This design was run with a modified .lib file in place of the original IHP SG13G2 PDK's. Gate delays, capacitances and power were changed (see the excerpt below), so these are not the results of the original IHP SG13G2. The PDK's .lef, .gds and wire RC files are unchanged.

File: src/rtl/fetch_unit.sv
// Instruction-fetch stage: owns the PC, captures the instruction word into IF/ID,
// and applies decode-resolved branch/jump redirects. It halts on a self-targeting jump.
module fetch_unit #(
  parameter int                  PC_WIDTH = 8,
  parameter logic [PC_WIDTH-1:0] RESET_PC = '0
) (
  input  logic                clk,
  input  logic                rst,
  output logic [PC_WIDTH-1:0] pc_addr,
  input  logic [31:0]         imem_rdata,
  output logic                ifid_valid,
  output logic [31:0]         ifid_instr,
  output logic [PC_WIDTH-1:0] ifid_pc_plus4,
  input  logic                id_ready,
  input  logic                branch_taken,
  input  logic [15:0]         branch_offset,
  input  logic                jump_valid,
  input  logic [25:0]         jump_target,
  output logic                halted
);

  typedef enum logic {RUN, HALT} state_t;

  state_t              state, state_nxt;
  logic [PC_WIDTH-1:0] pc, pc_nxt, pc4_nxt;
  logic                valid_nxt;
  logic [31:0]         instr_nxt;

  logic                adv, accept, self_jump;
  logic [PC_WIDTH-1:0] seq_pc, jump_addr, branch_disp, branch_addr, ifid_pc;

  assign adv    = !ifid_valid || id_ready;
  assign accept = ifid_valid && id_ready;
  assign seq_pc = pc + PC_WIDTH'(4);

  // Targets are word-shifted then truncated to the PC width; no upper-PC concatenation.
  assign jump_addr   = PC_WIDTH'({jump_target, 2'b00});
  assign branch_disp = PC_WIDTH'({{14{branch_offset[15]}}, branch_offset, 2'b00});
  assign branch_addr = ifid_pc_plus4 + branch_disp;
  assign ifid_pc     = ifid_pc_plus4 - PC_WIDTH'(4);
  assign self_jump   = accept && jump_valid && (jump_addr == ifid_pc);

  assign pc_addr = pc;
  assign halted  = (state == HALT);

  always_comb begin
    state_nxt = state;
    pc_nxt    = pc;
    valid_nxt = ifid_valid;
    instr_nxt = ifid_instr;
    pc4_nxt   = ifid_pc_plus4;
    case (state)
      RUN: begin
        // Jump has priority over branch. Any redirect squashes this cycle's wrong-path word.
        if (self_jump) begin
          state_nxt = HALT;
          valid_nxt = 1'b0;
        end else if (accept && jump_valid) begin
          pc_nxt    = jump_addr;
          valid_nxt = 1'b0;
        end else if (accept && branch_taken) begin
          pc_nxt    = branch_addr;
          valid_nxt = 1'b0;
        end else if (adv) begin
          instr_nxt = imem_rdata;
          pc4_nxt   = seq_pc;
          valid_nxt = 1'b1;
          pc_nxt    = seq_pc;
        end
      end
      HALT: valid_nxt = 1'b0;
      default: state_nxt = RUN;
    endcase
  end

  always_ff @(posedge clk) begin
    if (!rst) begin
      state         <= RUN;
      pc            <= RESET_PC;
      ifid_valid    <= 1'b0;
      ifid_instr    <= '0;
      ifid_pc_plus4 <= '0;
    end else begin
      state         <= state_nxt;
      pc            <= pc_nxt;
      ifid_valid    <= valid_nxt;
      ifid_instr    <= instr_nxt;
      ifid_pc_plus4 <= pc4_nxt;
    end
  end

endmodule

File: config.mk
export PLATFORM = ihp-sg13g2
export DESIGN_NAME = fetch_unit
export DESIGN_NICKNAME = d
export VERILOG_FILES = /design/src/rtl/fetch_unit.sv
export SDC_FILE = /design/constraint.sdc
export NUM_CORES = 1
export LEC_CHECK = 0
export BUFFER_PORTS_ARGS = -buffer_cell sg13g2_buf_2
export CORE_ASPECT_RATIO = 1.4
export CORE_MARGIN = 22
export CORE_UTILIZATION = 46
export DETAILED_ROUTE_END_ITERATION = 7
export GPL_TIMING_DRIVEN = 0
export LIB_FILES = /design/modified/sg13g2_stdcell_typ_1p20V_25C.lib
export PLACE_DENSITY = 0.77
export REMOVE_ABC_BUFFERS = 1
export SLEW_MARGIN = 20
export SYNTH_ARGS = -nofsm -noshare
export SYNTH_HDL_FRONTEND = slang
export SYNTH_SLANG_ARGS = --single-unit
File: constraint.sdc
create_clock -name clk -period 1.2 [get_ports clk]
set_input_delay 0.12 -clock clk [delete_from_list [all_inputs] [get_ports clk]]
set_output_delay 0.12 -clock clk [all_outputs]
set_load 0.02 [all_outputs]
File: ihp-sg13g2_excerpts/config.mk
# From ihp-sg13g2/config.mk (excerpt)
# The design's config.mk overrides what is set with ?=.
export DONT_USE_CELLS += \
sg13g2_lgcp_1 \
sg13g2_sighold \
sg13g2_slgcp_1 \
sg13g2_dfrbp_2
export MIN_ROUTING_LAYER    ?= Metal2
export MAX_ROUTING_LAYER    ?= Metal5
File: ihp-sg13g2_excerpts/tech.lef
# From ihp-sg13g2/lef/sg13g2_tech.lef (excerpt)
LAYER Metal2
  TYPE ROUTING ;
  DIRECTION VERTICAL ;
  PITCH 0.48 ;
  WIDTH 0.20 ;
END Metal2
LAYER Metal3
  TYPE ROUTING ;
  DIRECTION HORIZONTAL ;
  PITCH 0.42 ;
  WIDTH 0.20 ;
END Metal3
LAYER Metal4
  TYPE ROUTING ;
  DIRECTION VERTICAL ;
  PITCH 0.48 ;
  WIDTH 0.20 ;
END Metal4
LAYER Metal5
  TYPE ROUTING ;
  DIRECTION HORIZONTAL ;
  PITCH 0.42 ;
  WIDTH 0.20 ;
END Metal5
# From ihp-sg13g2/lef/sg13g2_stdcell.lef (excerpt)
SITE CoreSite
  CLASS CORE ;
  SIZE 0.48 BY 3.78 ;
END CoreSite
File: ihp-sg13g2_excerpts/setRC.tcl
# From ihp-sg13g2/setRC.tcl (excerpt)
# kohm/um and pF/um, for estimates until the routed wires are extracted.
set_layer_rc -layer Metal2 -resistance 2.53519E-03 -capacitance 1.69121E-04
set_layer_rc -layer Metal3 -resistance 1.54329E-03 -capacitance 1.82832E-04
set_layer_rc -layer Metal4 -resistance 6.31424E-04 -capacitance 1.66454E-04
set_layer_rc -layer Metal5 -resistance 6.84051E-04 -capacitance 8.57431E-05
set_wire_rc -signal -resistance 2.07259E-03 -capacitance 1.73072E-04
set_wire_rc -clock -resistance 2.48603E-03 -capacitance 1.44812E-04
File: ihp-sg13g2_excerpts/modified/cells.lib
/* modified .lib: these are not the original PDK's values */
/* An excerpt, not the whole library; the values are the modified ones that the flow read. It holds,
   for a selection of cell families, the type with the most total area after synthesis (run 1). It
   also covers part of the worst setup path after layout (run 1). Some of that path's arcs have
   their delay table, with only the index points near the path's slews and loads. Of an arc's
   conditions, only those that set its delay on the path are kept. The other tables are samples, cut
   to their first index points. Other cells, attributes and tables are omitted. */
/* /design/modified/sg13g2_stdcell_typ_1p20V_25C.lib (modified) */
library (sg13g2_stdcell_typ_1p20V_25C) {
  delay_model : table_lookup;
  capacitive_load_unit (1,pf);
  leakage_power_unit : "1pW";
  time_unit : "1ns";
  voltage_unit : "1V";
  nom_voltage : 1.2;
  power_lut_template (POWER_7x7ds1) {
    variable_1 : input_transition_time;
    variable_2 : total_output_net_capacitance;
  }
  lu_table_template (TIMING_DELAY_7x7ds1) {
    variable_1 : input_net_transition;
    variable_2 : total_output_net_capacitance;
  }
  power_lut_template (passive_POWER_7x1ds1) {
    variable_1 : input_transition_time;
  }
  cell (sg13g2_a21oi_1) {
    area : 9.072;
    cell_leakage_power : 190.032;
    pin (Y) {
      direction : "output";
      function : "!((A1*A2)+B1)";
      max_capacitance : 0.3;
      internal_power () {
        related_pin : "B1";
        rise_power (POWER_7x7ds1) {
          index_1 ("0.0186, 0.0966, 0.174");
          index_2 ("0.001, 0.0234, 0.039");
          values ( \
            "0.00196225, 0.00235377, 0.00231765", \
            "0.00191024, 0.00213601, 0.00217803", \
            "0.00204499, 0.00206903, 0.00212109" \
          );
        }
      }
    }
    pin (A1) {
      direction : "input";
      capacitance : 0.00334545;
    }
    pin (A2) {
      direction : "input";
      capacitance : 0.00338493;
    }
    pin (B1) {
      direction : "input";
      capacitance : 0.0031949;
    }
  }
  cell (sg13g2_a221oi_1) {
    area : 14.5152;
    pin (Y) {
      direction : "output";
      function : "!((A1*A2)+(B1*B2)+C1)";
      max_capacitance : 0.3;
      timing () {
        related_pin : "A2";
        timing_sense : negative_unate;
        timing_type : combinational;
        when : "(A1 * B1 * !B2 * !C1)";
        cell_rise (TIMING_DELAY_7x7ds1) {
          index_1 ("0.0186, 0.0966, 0.174");
          index_2 ("0.001, 0.0234");
          values ( \
            "0.107945, 0.289634", \
            "0.135488, 0.318321", \
            "0.154199, 0.339632" \
          );
        }
      }
    }
    pin (A1) {
      direction : "input";
      capacitance : 0.00329287;
    }
    pin (A2) {
      direction : "input";
      capacitance : 0.00333274;
    }
    pin (B1) {
      direction : "input";
      capacitance : 0.00324623;
    }
    pin (B2) {
      direction : "input";
      capacitance : 0.00335285;
    }
    pin (C1) {
      direction : "input";
      capacitance : 0.00317005;
    }
  }
  cell (sg13g2_and3_1) {
    area : 12.7008;
    cell_leakage_power : 222.926;
    pin (X) {
      direction : "output";
      function : "(A*B*C)";
      max_capacitance : 0.3;
      timing () {
        related_pin : "A";
        timing_sense : positive_unate;
        timing_type : combinational;
        cell_rise (TIMING_DELAY_7x7ds1) {
          index_1 ("0.0186, 0.0966, 0.174");
          index_2 ("0.001, 0.0234");
          values ( \
            "0.0800114, 0.147302", \
            "0.108313, 0.176058", \
            "0.128916, 0.198027" \
          );
        }
      }
    }
    pin (A) {
      direction : "input";
      capacitance : 0.00248501;
    }
    pin (B) {
      direction : "input";
      capacitance : 0.00246412;
    }
    pin (C) {
      direction : "input";
      capacitance : 0.00247203;
    }
  }
  cell (sg13g2_buf_2) {
    area : 9.072;
    cell_leakage_power : 299.549;
    pin (X) {
      direction : "output";
      function : "A";
      max_capacitance : 0.6;
    }
    pin (A) {
      direction : "input";
      capacitance : 0.00280261;
    }
  }
  cell (sg13g2_buf_8) {
    area : 23.5872;
    pin (X) {
      direction : "output";
      function : "A";
      max_capacitance : 2.4;
      timing () {
        related_pin : "A";
        timing_sense : positive_unate;
        timing_type : combinational;
        cell_rise (TIMING_DELAY_7x7ds1) {
          index_1 ("0.0186, 0.0966");
          index_2 ("0.001, 0.1872");
          values ( \
            "0.0575465, 0.132572", \
            "0.0964889, 0.172726" \
          );
        }
      }
    }
    pin (A) {
      direction : "input";
      capacitance : 0.00916538;
    }
  }
  cell (sg13g2_dfrbpq_1) {
    area : 48.9888;
    cell_leakage_power : 474.78;
    pin (Q) {
      direction : "output";
      function : "IQ";
      max_capacitance : 0.3;
    }
    pin (CLK) {
      direction : "input";
      capacitance : 0.00288047;
      internal_power () {
        rise_power (passive_POWER_7x1ds1) {
          index_1 ("0.0186, 0.0966");
          values ( \
            "0.00740136, 0.00714254" \
          );
        }
      }
    }
    pin (D) {
      direction : "input";
      capacitance : 0.0014764;
    }
    pin (RESET_B) {
      direction : "input";
      capacitance : 0.00529013;
    }
    ff (IQ,IQN) {
      clear : "RESET_B'";
      clocked_on : "CLK";
      next_state : "D";
    }
  }
  cell (sg13g2_dfrbpq_2) {
    area : 50.8032;
    pin (Q) {
      direction : "output";
      function : "IQ";
      max_capacitance : 0.6;
      timing () {
        related_pin : "CLK";
        timing_sense : non_unate;
        timing_type : rising_edge;
        cell_fall (TIMING_DELAY_7x7ds1) {
          index_1 ("0.0186, 0.0966");
          index_2 ("0.001, 0.0468");
          values ( \
            "0.121761, 0.167293", \
            "0.149192, 0.194672" \
          );
        }
      }
    }
    pin (CLK) {
      direction : "input";
      capacitance : 0.00289022;
    }
    pin (D) {
      direction : "input";
      capacitance : 0.00148021;
    }
    pin (RESET_B) {
      direction : "input";
      capacitance : 0.00533595;
    }
    ff (IQ,IQN) {
      clear : "RESET_B'";
      clocked_on : "CLK";
      next_state : "D";
    }
  }
  cell (sg13g2_inv_1) {
    area : 5.4432;
    cell_leakage_power : 73.0837;
    pin (Y) {
      direction : "output";
      function : "!(A)";
      max_capacitance : 0.3;
      timing () {
        related_pin : "A";
        timing_sense : negative_unate;
        timing_type : combinational;
        cell_rise (TIMING_DELAY_7x7ds1) {
          index_1 ("0.0186, 0.0966, 0.174");
          index_2 ("0.001, 0.0234, 0.039");
          values ( \
            "0.0195365, 0.0806521, 0.12173", \
            "0.0378417, 0.12101, 0.163725", \
            "0.0469863, 0.152978, 0.200675" \
          );
        }
      }
    }
    pin (A) {
      direction : "input";
      capacitance : 0.00306817;
    }
  }
  cell (sg13g2_mux2_1) {
    area : 18.144;
    cell_leakage_power : 376.899;
    pin (X) {
      direction : "output";
      function : "(!S*A0)+(S*A1)";
      max_capacitance : 0.3;
      timing () {
        related_pin : "A0";
        timing_sense : positive_unate;
        timing_type : combinational;
        cell_rise (TIMING_DELAY_7x7ds1) {
          index_1 ("0.0186, 0.0966, 0.174");
          index_2 ("0.001, 0.0234");
          values ( \
            "0.0692086, 0.131073", \
            "0.100319, 0.162475", \
            "0.121489, 0.184428" \
          );
        }
      }
    }
    pin (A0) {
      direction : "input";
      capacitance : 0.00322544;
    }
    pin (A1) {
      direction : "input";
      capacitance : 0.00334615;
    }
    pin (S) {
      direction : "input";
      capacitance : 0.00585836;
    }
  }
  cell (sg13g2_nand2_1) {
    area : 7.2576;
    cell_leakage_power : 134.868;
    pin (Y) {
      direction : "output";
      function : "!(A*B)";
      max_capacitance : 0.3;
      internal_power () {
        related_pin : "B";
        rise_power (POWER_7x7ds1) {
          index_1 ("0.0186, 0.0966");
          index_2 ("0.001, 0.0234, 0.039");
          values ( \
            "0.00214833, 0.00231082, 0.00228364", \
            "0.00198032, 0.00216089, 0.00216662" \
          );
        }
      }
    }
    pin (A) {
      direction : "input";
      capacitance : 0.00256848;
    }
    pin (B) {
      direction : "input";
      capacitance : 0.00265053;
    }
  }
  cell (sg13g2_nand3_1) {
    area : 9.072;
    pin (Y) {
      direction : "output";
      function : "!(A*B*C)";
      max_capacitance : 0.3;
      timing () {
        related_pin : "C";
        timing_sense : negative_unate;
        timing_type : combinational;
        cell_fall (TIMING_DELAY_7x7ds1) {
          index_1 ("0.0186, 0.0966");
          index_2 ("0.001, 0.0234");
          values ( \
            "0.0468639, 0.157861", \
            "0.0679722, 0.183486" \
          );
        }
      }
    }
    pin (A) {
      direction : "input";
      capacitance : 0.002563;
    }
    pin (B) {
      direction : "input";
      capacitance : 0.00267845;
    }
    pin (C) {
      direction : "input";
      capacitance : 0.00265146;
    }
  }
  cell (sg13g2_nor2_1) {
    area : 7.2576;
    cell_leakage_power : 79.6066;
    pin (Y) {
      direction : "output";
      function : "!(A+B)";
      max_capacitance : 0.3;
      timing () {
        related_pin : "A";
        timing_sense : negative_unate;
        timing_type : combinational;
        cell_rise (TIMING_DELAY_7x7ds1) {
          index_1 ("0.0186, 0.0966");
          index_2 ("0.001, 0.0234, 0.039");
          values ( \
            "0.0411089, 0.169459, 0.257442", \
            "0.0642984, 0.199959, 0.288239" \
          );
        }
      }
    }
    pin (A) {
      direction : "input";
      capacitance : 0.00276702;
    }
    pin (B) {
      direction : "input";
      capacitance : 0.00265634;
    }
  }
  cell (sg13g2_o21ai_1) {
    area : 9.072;
    cell_leakage_power : 178.562;
    pin (Y) {
      direction : "output";
      function : "!((A1+A2)*B1)";
      max_capacitance : 0.3;
      timing () {
        related_pin : "B1";
        timing_sense : negative_unate;
        timing_type : combinational;
        when : "(!A1 * A2)";
        cell_rise (TIMING_DELAY_7x7ds1) {
          index_1 ("0.0186, 0.0966, 0.174");
          index_2 ("0.001, 0.0234, 0.039");
          values ( \
            "0.0225417, 0.0893222, 0.13429", \
            "0.0429931, 0.12664, 0.172586", \
            "0.0537606, 0.157767, 0.207476" \
          );
        }
      }
    }
    pin (A1) {
      direction : "input";
      capacitance : 0.00343898;
    }
    pin (A2) {
      direction : "input";
      capacitance : 0.00340741;
    }
    pin (B1) {
      direction : "input";
      capacitance : 0.00327382;
    }
  }
  cell (sg13g2_or2_1) {
    area : 9.072;
    cell_leakage_power : 175.789;
    pin (X) {
      direction : "output";
      function : "(A+B)";
      max_capacitance : 0.3;
    }
    pin (A) {
      direction : "input";
      capacitance : 0.00207375;
    }
    pin (B) {
      direction : "input";
      capacitance : 0.00192958;
    }
  }
  cell (sg13g2_or3_1) {
    area : 12.7008;
    pin (X) {
      direction : "output";
      function : "(A+B+C)";
      max_capacitance : 0.3;
      timing () {
        related_pin : "B";
        timing_sense : positive_unate;
        timing_type : combinational;
        cell_fall (TIMING_DELAY_7x7ds1) {
          index_1 ("0.0186, 0.0966");
          index_2 ("0.001, 0.0234, 0.039");
          values ( \
            "0.105048, 0.166537, 0.197565", \
            "0.128143, 0.189852, 0.221215" \
          );
        }
      }
    }
    pin (A) {
      direction : "input";
      capacitance : 0.00217915;
    }
    pin (B) {
      direction : "input";
      capacitance : 0.00212321;
    }
    pin (C) {
      direction : "input";
      capacitance : 0.00201859;
    }
  }
  cell (sg13g2_tiehi) {
    area : 7.2576;
    cell_leakage_power : 69.6793;
    pin (L_HI) {
      direction : "output";
      function : "1";
    }
  }
  cell (sg13g2_xnor2_1) {
    area : 14.5152;
    cell_leakage_power : 309.68;
    pin (Y) {
      direction : "output";
      function : "!(A^B)";
      max_capacitance : 0.3;
      timing () {
        related_pin : "A";
        timing_sense : non_unate;
        timing_type : combinational;
        cell_rise (TIMING_DELAY_7x7ds1) {
          index_1 ("0.0186, 0.0966, 0.174");
          index_2 ("0.001, 0.0234");
          values ( \
            "0.0446048, 0.15286", \
            "0.067189, 0.179238", \
            "0.0812187, 0.202021" \
          );
        }
      }
    }
    pin (A) {
      direction : "input";
      capacitance : 0.00652128;
    }
    pin (B) {
      direction : "input";
      capacitance : 0.00590244;
    }
  }
}
# results with the modified .lib
# == Use of the excerpt's cells after synthesis (run 1) ==
# synth_cells_by_type
lib_cell,n,total_area_um2
dfrbpq_1,50,2449.4
a21oi_1,46,417.3
nand2_1,52,377.4
xnor2_1,13,188.7
nor2_1,20,145.2
o21ai_1,14,127.0
a221oi_1,8,116.1
buf_2,10,90.7
nand3_1,8,72.6
inv_1,10,54.4
buf_8,2,47.2
and3_1,2,25.4
mux2_1,1,18.1
or2_1,2,18.1
or3_1,1,12.7
tiehi,1,7.3
types not in the excerpt (16),83,816.3
total,323,4984.0

# == Slew, load and delay along the final worst setup path (run 1) ==
# Loads are pin plus wire capacitance. Wire resistance can move a delay away from a plain table lookup.
# layout_path_start
path_kind,register to register
launch_clock_arrival_ns,0.2489
# layout_path_arcs
lib_cell,arc,edge_in_out,wire_delay_in_ns,input_slew_ns,load_pF,cell_delay_ns,t_out_ns
dfrbpq_2,CLK->Q,rise->fall,0.0000,0.0509,0.0136,0.1456,0.3946
buf_8,A->X,fall->fall,0.0001,0.0248,0.0346,0.0802,0.4748
or3_1,B->X,fall->fall,0.0003,0.0286,0.0086,0.1287,0.6038
or2_1,A->X,fall->fall,0.0000,0.0404,0.0039,0.0897,0.6935
a221oi_1,A2->Y,fall->rise,0.0000,0.0247,0.0039,0.1335,0.8270
nand4_1,A->Y,rise->fall,0.0000,0.1068,0.0145,0.1632,0.9902
nand2_2,B->Y,fall->rise,0.0002,0.1583,0.0153,0.0743,1.0647
buf_8,A->X,rise->rise,0.0002,0.0543,0.0324,0.0879,1.1529
buf_8,A->X,rise->rise,0.0008,0.0310,0.0235,0.0728,1.2264
nand3_1,C->Y,rise->fall,0.0004,0.0260,0.0044,0.0657,1.2924
o21ai_1,B1->Y,fall->rise,0.0000,0.0562,0.0036,0.0412,1.3337
# layout_capture
t_arrival_ns,1.3337
required_ns,1.3588
slack_ns,0.0251

# results with the modified .lib
==> run_results.csv, run 1 <==
group,metric,value,unit
worst_setup_path,critPathMaxStageDelay,0.16,ns
placed_design,gp_congestion,0.547,
placed_design,io_buffer_count,98,
worst_setup_path,worstPathMaxFanout,8,
grt,overflow,0,
route,via_count,2721,
floorplan,fp.dieW,132,um
worst_setup_path,slowest_stage,"nand4_1",
grt,grt_pass1_wl,17.0,mm
sta,period_minus_slack,1.17,ns
worst_setup_path,critPathTopFamily,"simple AND/OR/NAND/NOR gates",
route,first_pass_iters,4,
logic_synthesis,synth-seq-cells,50,
clock_tree,clockRootBuffer,"buf_4",
grt,antenna_found_initial,0,
sta,worst_slew_pin_slew,0.205,ns
clock_tree,clock_latency,0.25,ns
finish,antennaDiodeCount,0,
clock_tree,clkTransAtPathRegs,0.05,ns
sta,finalSetupTns,0,ns
power_and_ir_drop,leakagePower,346,nW
route,drc,0,
sta,fanout_violations,0,
worst_setup_path,cp_data_required_time,1.36,ns
worst_setup_path,crit_chain,"buf_8, or3_1, or2_1, a221oi_1, nand4_1, nand2_2, buf_8, buf_8, nand3_1, o21ai_1",
clock_tree,tritoncts,"built",
route,antenna_left,0,
floorplan,core-area,10600,um^2
floorplan,pin_count,129,
logic_synthesis,synthDistinctLibCells,32,
logic_synthesis,synthCells,323,
grt,grtUsageTotal,7.04,%
logic_synthesis,yosysWarnings,1,
worst_setup_path,crit_top_cell,"buf_8",
route,viasPerCell,5.17,
clock_tree,cts_buffer_depth,2,
floorplan,dieArea,22100,um^2
run_status,outcome,"finished clean",
grt,grt_pass1_vias,2563,
clock_tree,cts_buffers,9,
clock_tree,cts.sinks,50,
grt,grt_max_degree,9,
power_and_ir_drop,vdd_drop_max,4.60,mV
worst_setup_path,critPathKind,"register to register",
run,maxCapViolCount,0,
floorplan,die_y,167,um
sta,fin_crit_sh,97.9,%
floorplan,taps,0,
sta,fin_skew,0.00475,ns
logic_synthesis,syn_area,4980,um^2
finish,final_area,6980,um^2
logic_synthesis,syn_area_per_cell,15.4,um^2
route,wl_per_cell,23.0,um
sta,fmax,851,MHz
floorplan,initial_utilization,46.9,%
sta,finalHoldViolCount,0,
finish,area_delta_synth_final,40.0,%
worst_setup_path,cp-end-kind,"register",
finish,final_nets,601,
placed_design,dp_hpwl,9.36,mm
sta,rsz0062_at_grt,"true",
worst_setup_path,start_kind,"register",
min_path,hp-class,"input pin to register",
sta,fin_hold_ws,0.0201,ns
route,drt_iter0_drc,159,
worst_setup_path,arrival,1.33,ns
sta,slew_violations,0,
worst_setup_path,crit_buf_inv,3,
power_and_ir_drop,powerDensity,452,nW/um^2
clock_tree,cts-htree-levels,3,
finish,drive_above_1_share,27.2,%
sta,max-slew-margin-rel,91.8,%
route,routed_wl,12.1,mm
logic_synthesis,ys_seq_area_share,49.1,%
placed_design,placedInstanceArea,6210,um^2
floorplan,num_rows,32,
sta,setup_viol,0,
[synthesized netlist by cell type]
library cell	n	share of area (%)
buf_4	3	0.87
xnor2_1	13	3.8
nand3_1	8	1.5
buf_8	2	0.95
a22oi_1	5	1.1
nand2b_1	41	7.5
and2_1	2	0.36
a21oi_1	46	8.4
a21o_1	3	0.76
nand2_2	2	0.44
buf_2	10	1.8
buf_1	6	0.87
inv_2	1	0.15
a21oi_2	1	0.29
nor4_1	1	0.22
nand4_1	4	0.87
xor2_1	3	0.87
inv_1	10	1.1
o21ai_1	14	2.5
nor3_1	3	0.55
nand2_1	52	7.6
or2_1	2	0.36
nand3b_1	1	0.25
and3_1	2	0.51
nor2_2	1	0.22
dfrbpq_1	50	49
tiehi	1	0.15
a221oi_1	8	2.3
nor2_1	20	2.9
or3_1	1	0.25
nor2b_1	6	1.1
mux2_1	1	0.36
[per-stage QoR]
stage / setup slack [ns] / total power (W) / utilization, % / std cells
2_1_floorplan: -0.0942 / 0.00211 / - / 351
3_3_place_gp: -0.497 / 0.00235 / 56.5 / 449
3_5_place_dp: -0.407 / 0.00238 / 58.5 / 478
4_1_cts: 0.00101 / 0.00308 / 60.9 / 497
5_1_grt: -0.0479 / 0.00332 / 65.7 / 526
6_report: 0.0251 / 0.00316 / 65.7 / 526
[kinds of logic (layout without fill, tap and decap cells)]
family | after synthesis | count (layout) | synth area share, %
AOI/OAI and AO/OA | 77 | 77 | 15.4
xor gates and xnor gates | 16 | 16 | 4.66
buffers and inverters | 32 | 186 | 5.75
DFF | 50 | 50 | 49.1
muxes | 1 | 1 | 0.364
other | 1 | 50 | 0.146
and+or+nand+nor | 146 | 146 | 24.5
[power breakdown]
part	switching [W]	internal, W
Clock	0.000386	0.000278
Combinational	0.000422	0.000395
Sequential	0.0000641	0.00161
[sequential cells by signal (all words and copies together) (netlist names)]
| register | count |
|---|---|
| ifid_valid | 1 |
| pc_addr | 8 |
| halted | 1 |
| ifid_instr | 32 |
| ifid_pc_plus4 | 8 |
[final cells by class]
cell class | count | area [um^2]
Multi-Input combinational cell | 240 | 2270
Inverter | 11 | 61.7
Clock buffer | 9 | 131
Fill cell | 562 | 3650
Clock inverter | 6 | 32.7
Timing Repair Buffer | 160 | 1660
Sequential cell | 50 | 2460
Tie cell | 50 | 363
[path summary, 6_finish.rpt]
kind                    startpoint  depth (start not counted)  slack (ns)        endpoint
setup reg to reg  ifid_pc_plus4[3]                         10        0.03      pc_addr[3]
hold / removal      imem_rdata[11]                          3        0.02  ifid_instr[11]
setup / recovery  ifid_pc_plus4[3]                         10        0.03      pc_addr[3]
hold reg to reg     ifid_instr[29]                          2        0.23  ifid_instr[29]
[worst reg2reg max path, stage delays in order, from the launching register on]
cell      delay, ns
dfrbpq_2       0.15
buf_8          0.08
or3_1          0.13
or2_1          0.09
a221oi_1       0.13
nand4_1        0.16
nand2_2        0.07
buf_8          0.09
buf_8          0.07
nand3_1        0.07
o21ai_1        0.04
[per-layer routing]
| layer | GRT usage (%) | wire length [um] |
|---|---|---|
| Metal5 | 0 | 0 |
| Metal4 | 0 | 391 |
| Metal3 | 10.4 | 4950 |
| Metal2 | 18.7 | 6780 |
[layout by cell type (no fill, tap or decap), types with 4 or more instances in the layout]
master and n:
buf_4 11, o21ai_1 14, nand2_2 5, dfrbpq_1 46, xnor2_1 13, tiehi 50
nand2_1 49, buf_1 25, dlygate4sd3_1 18, dfrbpq_2 4, a221oi_1 8, buf_8 8
inv_1 16, nand4_1 4, nand2b_1 41, buf_2 107, nor2_1 19, nor2b_1 6
nand3_1 8, a21oi_1 44, a22oi_1 5
[repair_timing]
| action | CTS | global route |
|---|---|---|
| setup buffers | 5 | 12 |
| setup endpoints to repair | 48 | 24 |
| resized for setup | 19 | 23 |
| endpoints found under the hold margin | 0 | 18 |
| gates cloned | 0 | 0 |
| pin swaps | 7 | 15 |
| hold buffers | 0 | 18 |
No activity file was read; power rests on OpenSTA's default activity.
==> run 2: changes to the inputs <==
- CORE_ASPECT_RATIO: 1.4 -> default
# results with the modified .lib
==> run 2 against run 1 <==
The run now ends with setup timing unresolved. Wire length fell by 0.83%. Critical path type unchanged. Clock skew rose by 0.0017 ns. Global-route usage rose by 0.23 points. Non-clock buffer count fell by 16.
==> run_results.csv, run 2 (synthesized netlist as in run 1, its figures left out) <==
group,metric,value,unit
grt,antenna_found_initial,0,
sta,fmax,821,MHz
placed_design,gp_congestion,0.557,
floorplan,die_y,148,um
min_path,hp-class,"input pin to register",
grt,grtUsageTotal,7.27,%
route,via_count,2687,
worst_setup_path,cp-end-kind,"register",
route,antenna_left,0,
sta,setup_viol,5,
floorplan,dieArea,21900,um^2
clock_tree,cts_buffer_depth,2,
placed_design,io_buffer_count,98,
clock_tree,clkTransAtPathRegs,0.05,ns
sta,finalHoldViolCount,0,
clock_tree,cts_hold_buf,0,
placed_design,dp_hpwl,9.49,mm
finish,final_area,6710,um^2
worst_setup_path,critPathKind,"register to register",
grt,grt_pass1_vias,2662,
floorplan,num_rows,27,
run,maxCapViolCount,0,
run_status,outcome,"finished, violations left",
finish,top_register,"ifid_instr",
worst_setup_path,slowest_stage,"nand4_1",
worst_setup_path,critPathMaxStageDelay,0.18,ns
sta,slew_violations,0,
finish,area_delta_synth_final,34.5,%
grt,overflow,0,
finish,final_common_cell,"buf_2",
power_and_ir_drop,sw_frac_of_total,27.8,%
sta,period_minus_slack,1.22,ns
clock_tree,tritoncts,"built",
route,viasPerCell,5.27,
sta,fin_skew,0.00649,ns
finish,antennaDiodeCount,0,
worst_setup_path,worstPathMaxFanout,8,
sta,fin_ws,-0.0188,ns
floorplan,initial_utilization,47.1,%
worst_setup_path,arrival,1.35,ns
power_and_ir_drop,leakagePower,352,nW
finish,layout_common_cells,"buf_2 (102), nand2_1 (52), tiehi (50)",
floorplan,taps,0,
clock_tree,cts.sinks,50,
finish,fill_cells,573,
clock_tree,clock_latency,0.24,ns
route,first_pass_iters,4,
worst_setup_path,cp_data_required_time,1.34,ns
power_and_ir_drop,power.switching,0.000872,W
clock_tree,cts-htree-levels,3,
sta,max-slew-margin-rel,91.0,%
grt,grt_max_degree,9,
grt,grt_pass1_wl,17.7,mm
route,drt_iter0_drc,133,
floorplan,pin_count,129,
finish,utilization,63.4,%
power_and_ir_drop,power_frac_comb,25.5,%
route,drc,0,
clock_tree,clockRootBuffer,"buf_4",
clock_tree,cts_buffers,9,
sta,fin_crit_sh,102,%
finish,final_nets,585,
floorplan,fp.dieW,148,um
worst_setup_path,crit_chain,"buf_8, or3_1, or2_1, a221oi_1, nand4_1, nand2_2, buf_8, a21oi_2, a221oi_1",
route,routed_wl,12.0,mm
power_and_ir_drop,powerDensity,467,nW/um^2
placed_design,place_ws,-0.436,ns
run_status,violations,"setup timing",
power_and_ir_drop,vdd_drop_max,4.59,mV
power_and_ir_drop,p_clk_share,21.0,%
placed_design,placedInstanceArea,6210,um^2
route,wl_per_cell,23.6,um
sta,rsz0062_at_grt,"true",
sta,worst_slew_pin_slew,0.226,ns
floorplan,core-area,10600,um^2
finish,drive_above_1_share,26.9,%
power_and_ir_drop,p_int,0.00226,W
worst_setup_path,start_kind,"register",
sta,fin_hold_ws,0.0264,ns
finish,largest_reg_flops,32,
sta,fanout_violations,0,
power_and_ir_drop,seqPwrFrac,53.5,%
-- run 2: cell count changes in the layout (fill, tap and decap cells not counted), sizes merged --
cell and change:
dlygate4sd3 -18, buf +2
-- run 2: worst max-delay path: cells and delay by family, from the launching register on --
kind,cells,cell delay [ns]
buf+inv,2,0.17
compound gates,3,0.31
flops,1,0.15
simple gates,4,0.48
-- run 2: stage by stage --
step	total power, W	setup TNS (ns)	std cells
6_report	0.00313	-0.0509	510
5_1_grt	0.00329	-0.615	510
4_1_cts	0.00310	0	494
3_5_place_dp	0.00239	-12.73	477
3_3_place_gp	0.00235	-20.22	449
2_1_floorplan	0.00211	-3.64	351
-- run 2: what timing repair did --
item | in CTS | in global routing
setup buffers | 5 | 17
gates cloned | 0 | 0
gates resized for setup | 30 | 11
setup endpoints to repair | 49 | 35
hold endpoints to repair | 0 | 0
pin swaps | 7 | 13
-- run 2: layout make-up --
type | count | area [um^2] | share of cell area (%)
Sequential cell | 50 | 2450 | 36.6
Multi-Input combinational cell | 240 | 2260 | 33.7
Timing Repair Buffer | 144 | 1410 | 21.0
Tie cell | 50 | 363 | 5.41
Clock buffer | 9 | 131 | 1.95
Inverter | 11 | 61.7 | 0.920
Clock inverter | 6 | 32.7 | 0.487
-- run 2: path summary, 6_finish.rpt --
path                    startpoint             end  slack, ns  depth (start not counted)
setup / recovery  ifid_pc_plus4[4]      pc_addr[6]      -0.02                          9
setup reg to reg  ifid_pc_plus4[4]      pc_addr[6]      -0.02                          9
hold reg to reg     ifid_instr[23]  ifid_instr[23]       0.23                          2
hold / removal       imem_rdata[8]   ifid_instr[8]       0.03                          3
-- run 2: per-layer routing --
layer	wire, um	vias up	GRT usage (%)	part of all wire, %
Metal4	452	0	0	3.8
Metal1	-	1441	-	-
Metal5	0	-	0	0
Metal3	5310	72	11.2	44
Metal2	6250	1174	18.7	52
-- run 2: power by group through the flow --
| stage | registers (W) | clock network [W] | logic [W] |
|---|---|---|---|
| 3_5_place_dp | 0.00169 | 0 | 0.000695 |
| 4_1_cts | 0.00167 | 0.000677 | 0.000745 |
| 5_1_grt | 0.00168 | 0.000741 | 0.000867 |
| 3_3_place_gp | 0.00170 | 0 | 0.000650 |
| 2_1_floorplan | 0.00176 | 0 | 0.000347 |
| 6_report | 0.00168 | 0.000658 | 0.000798 |
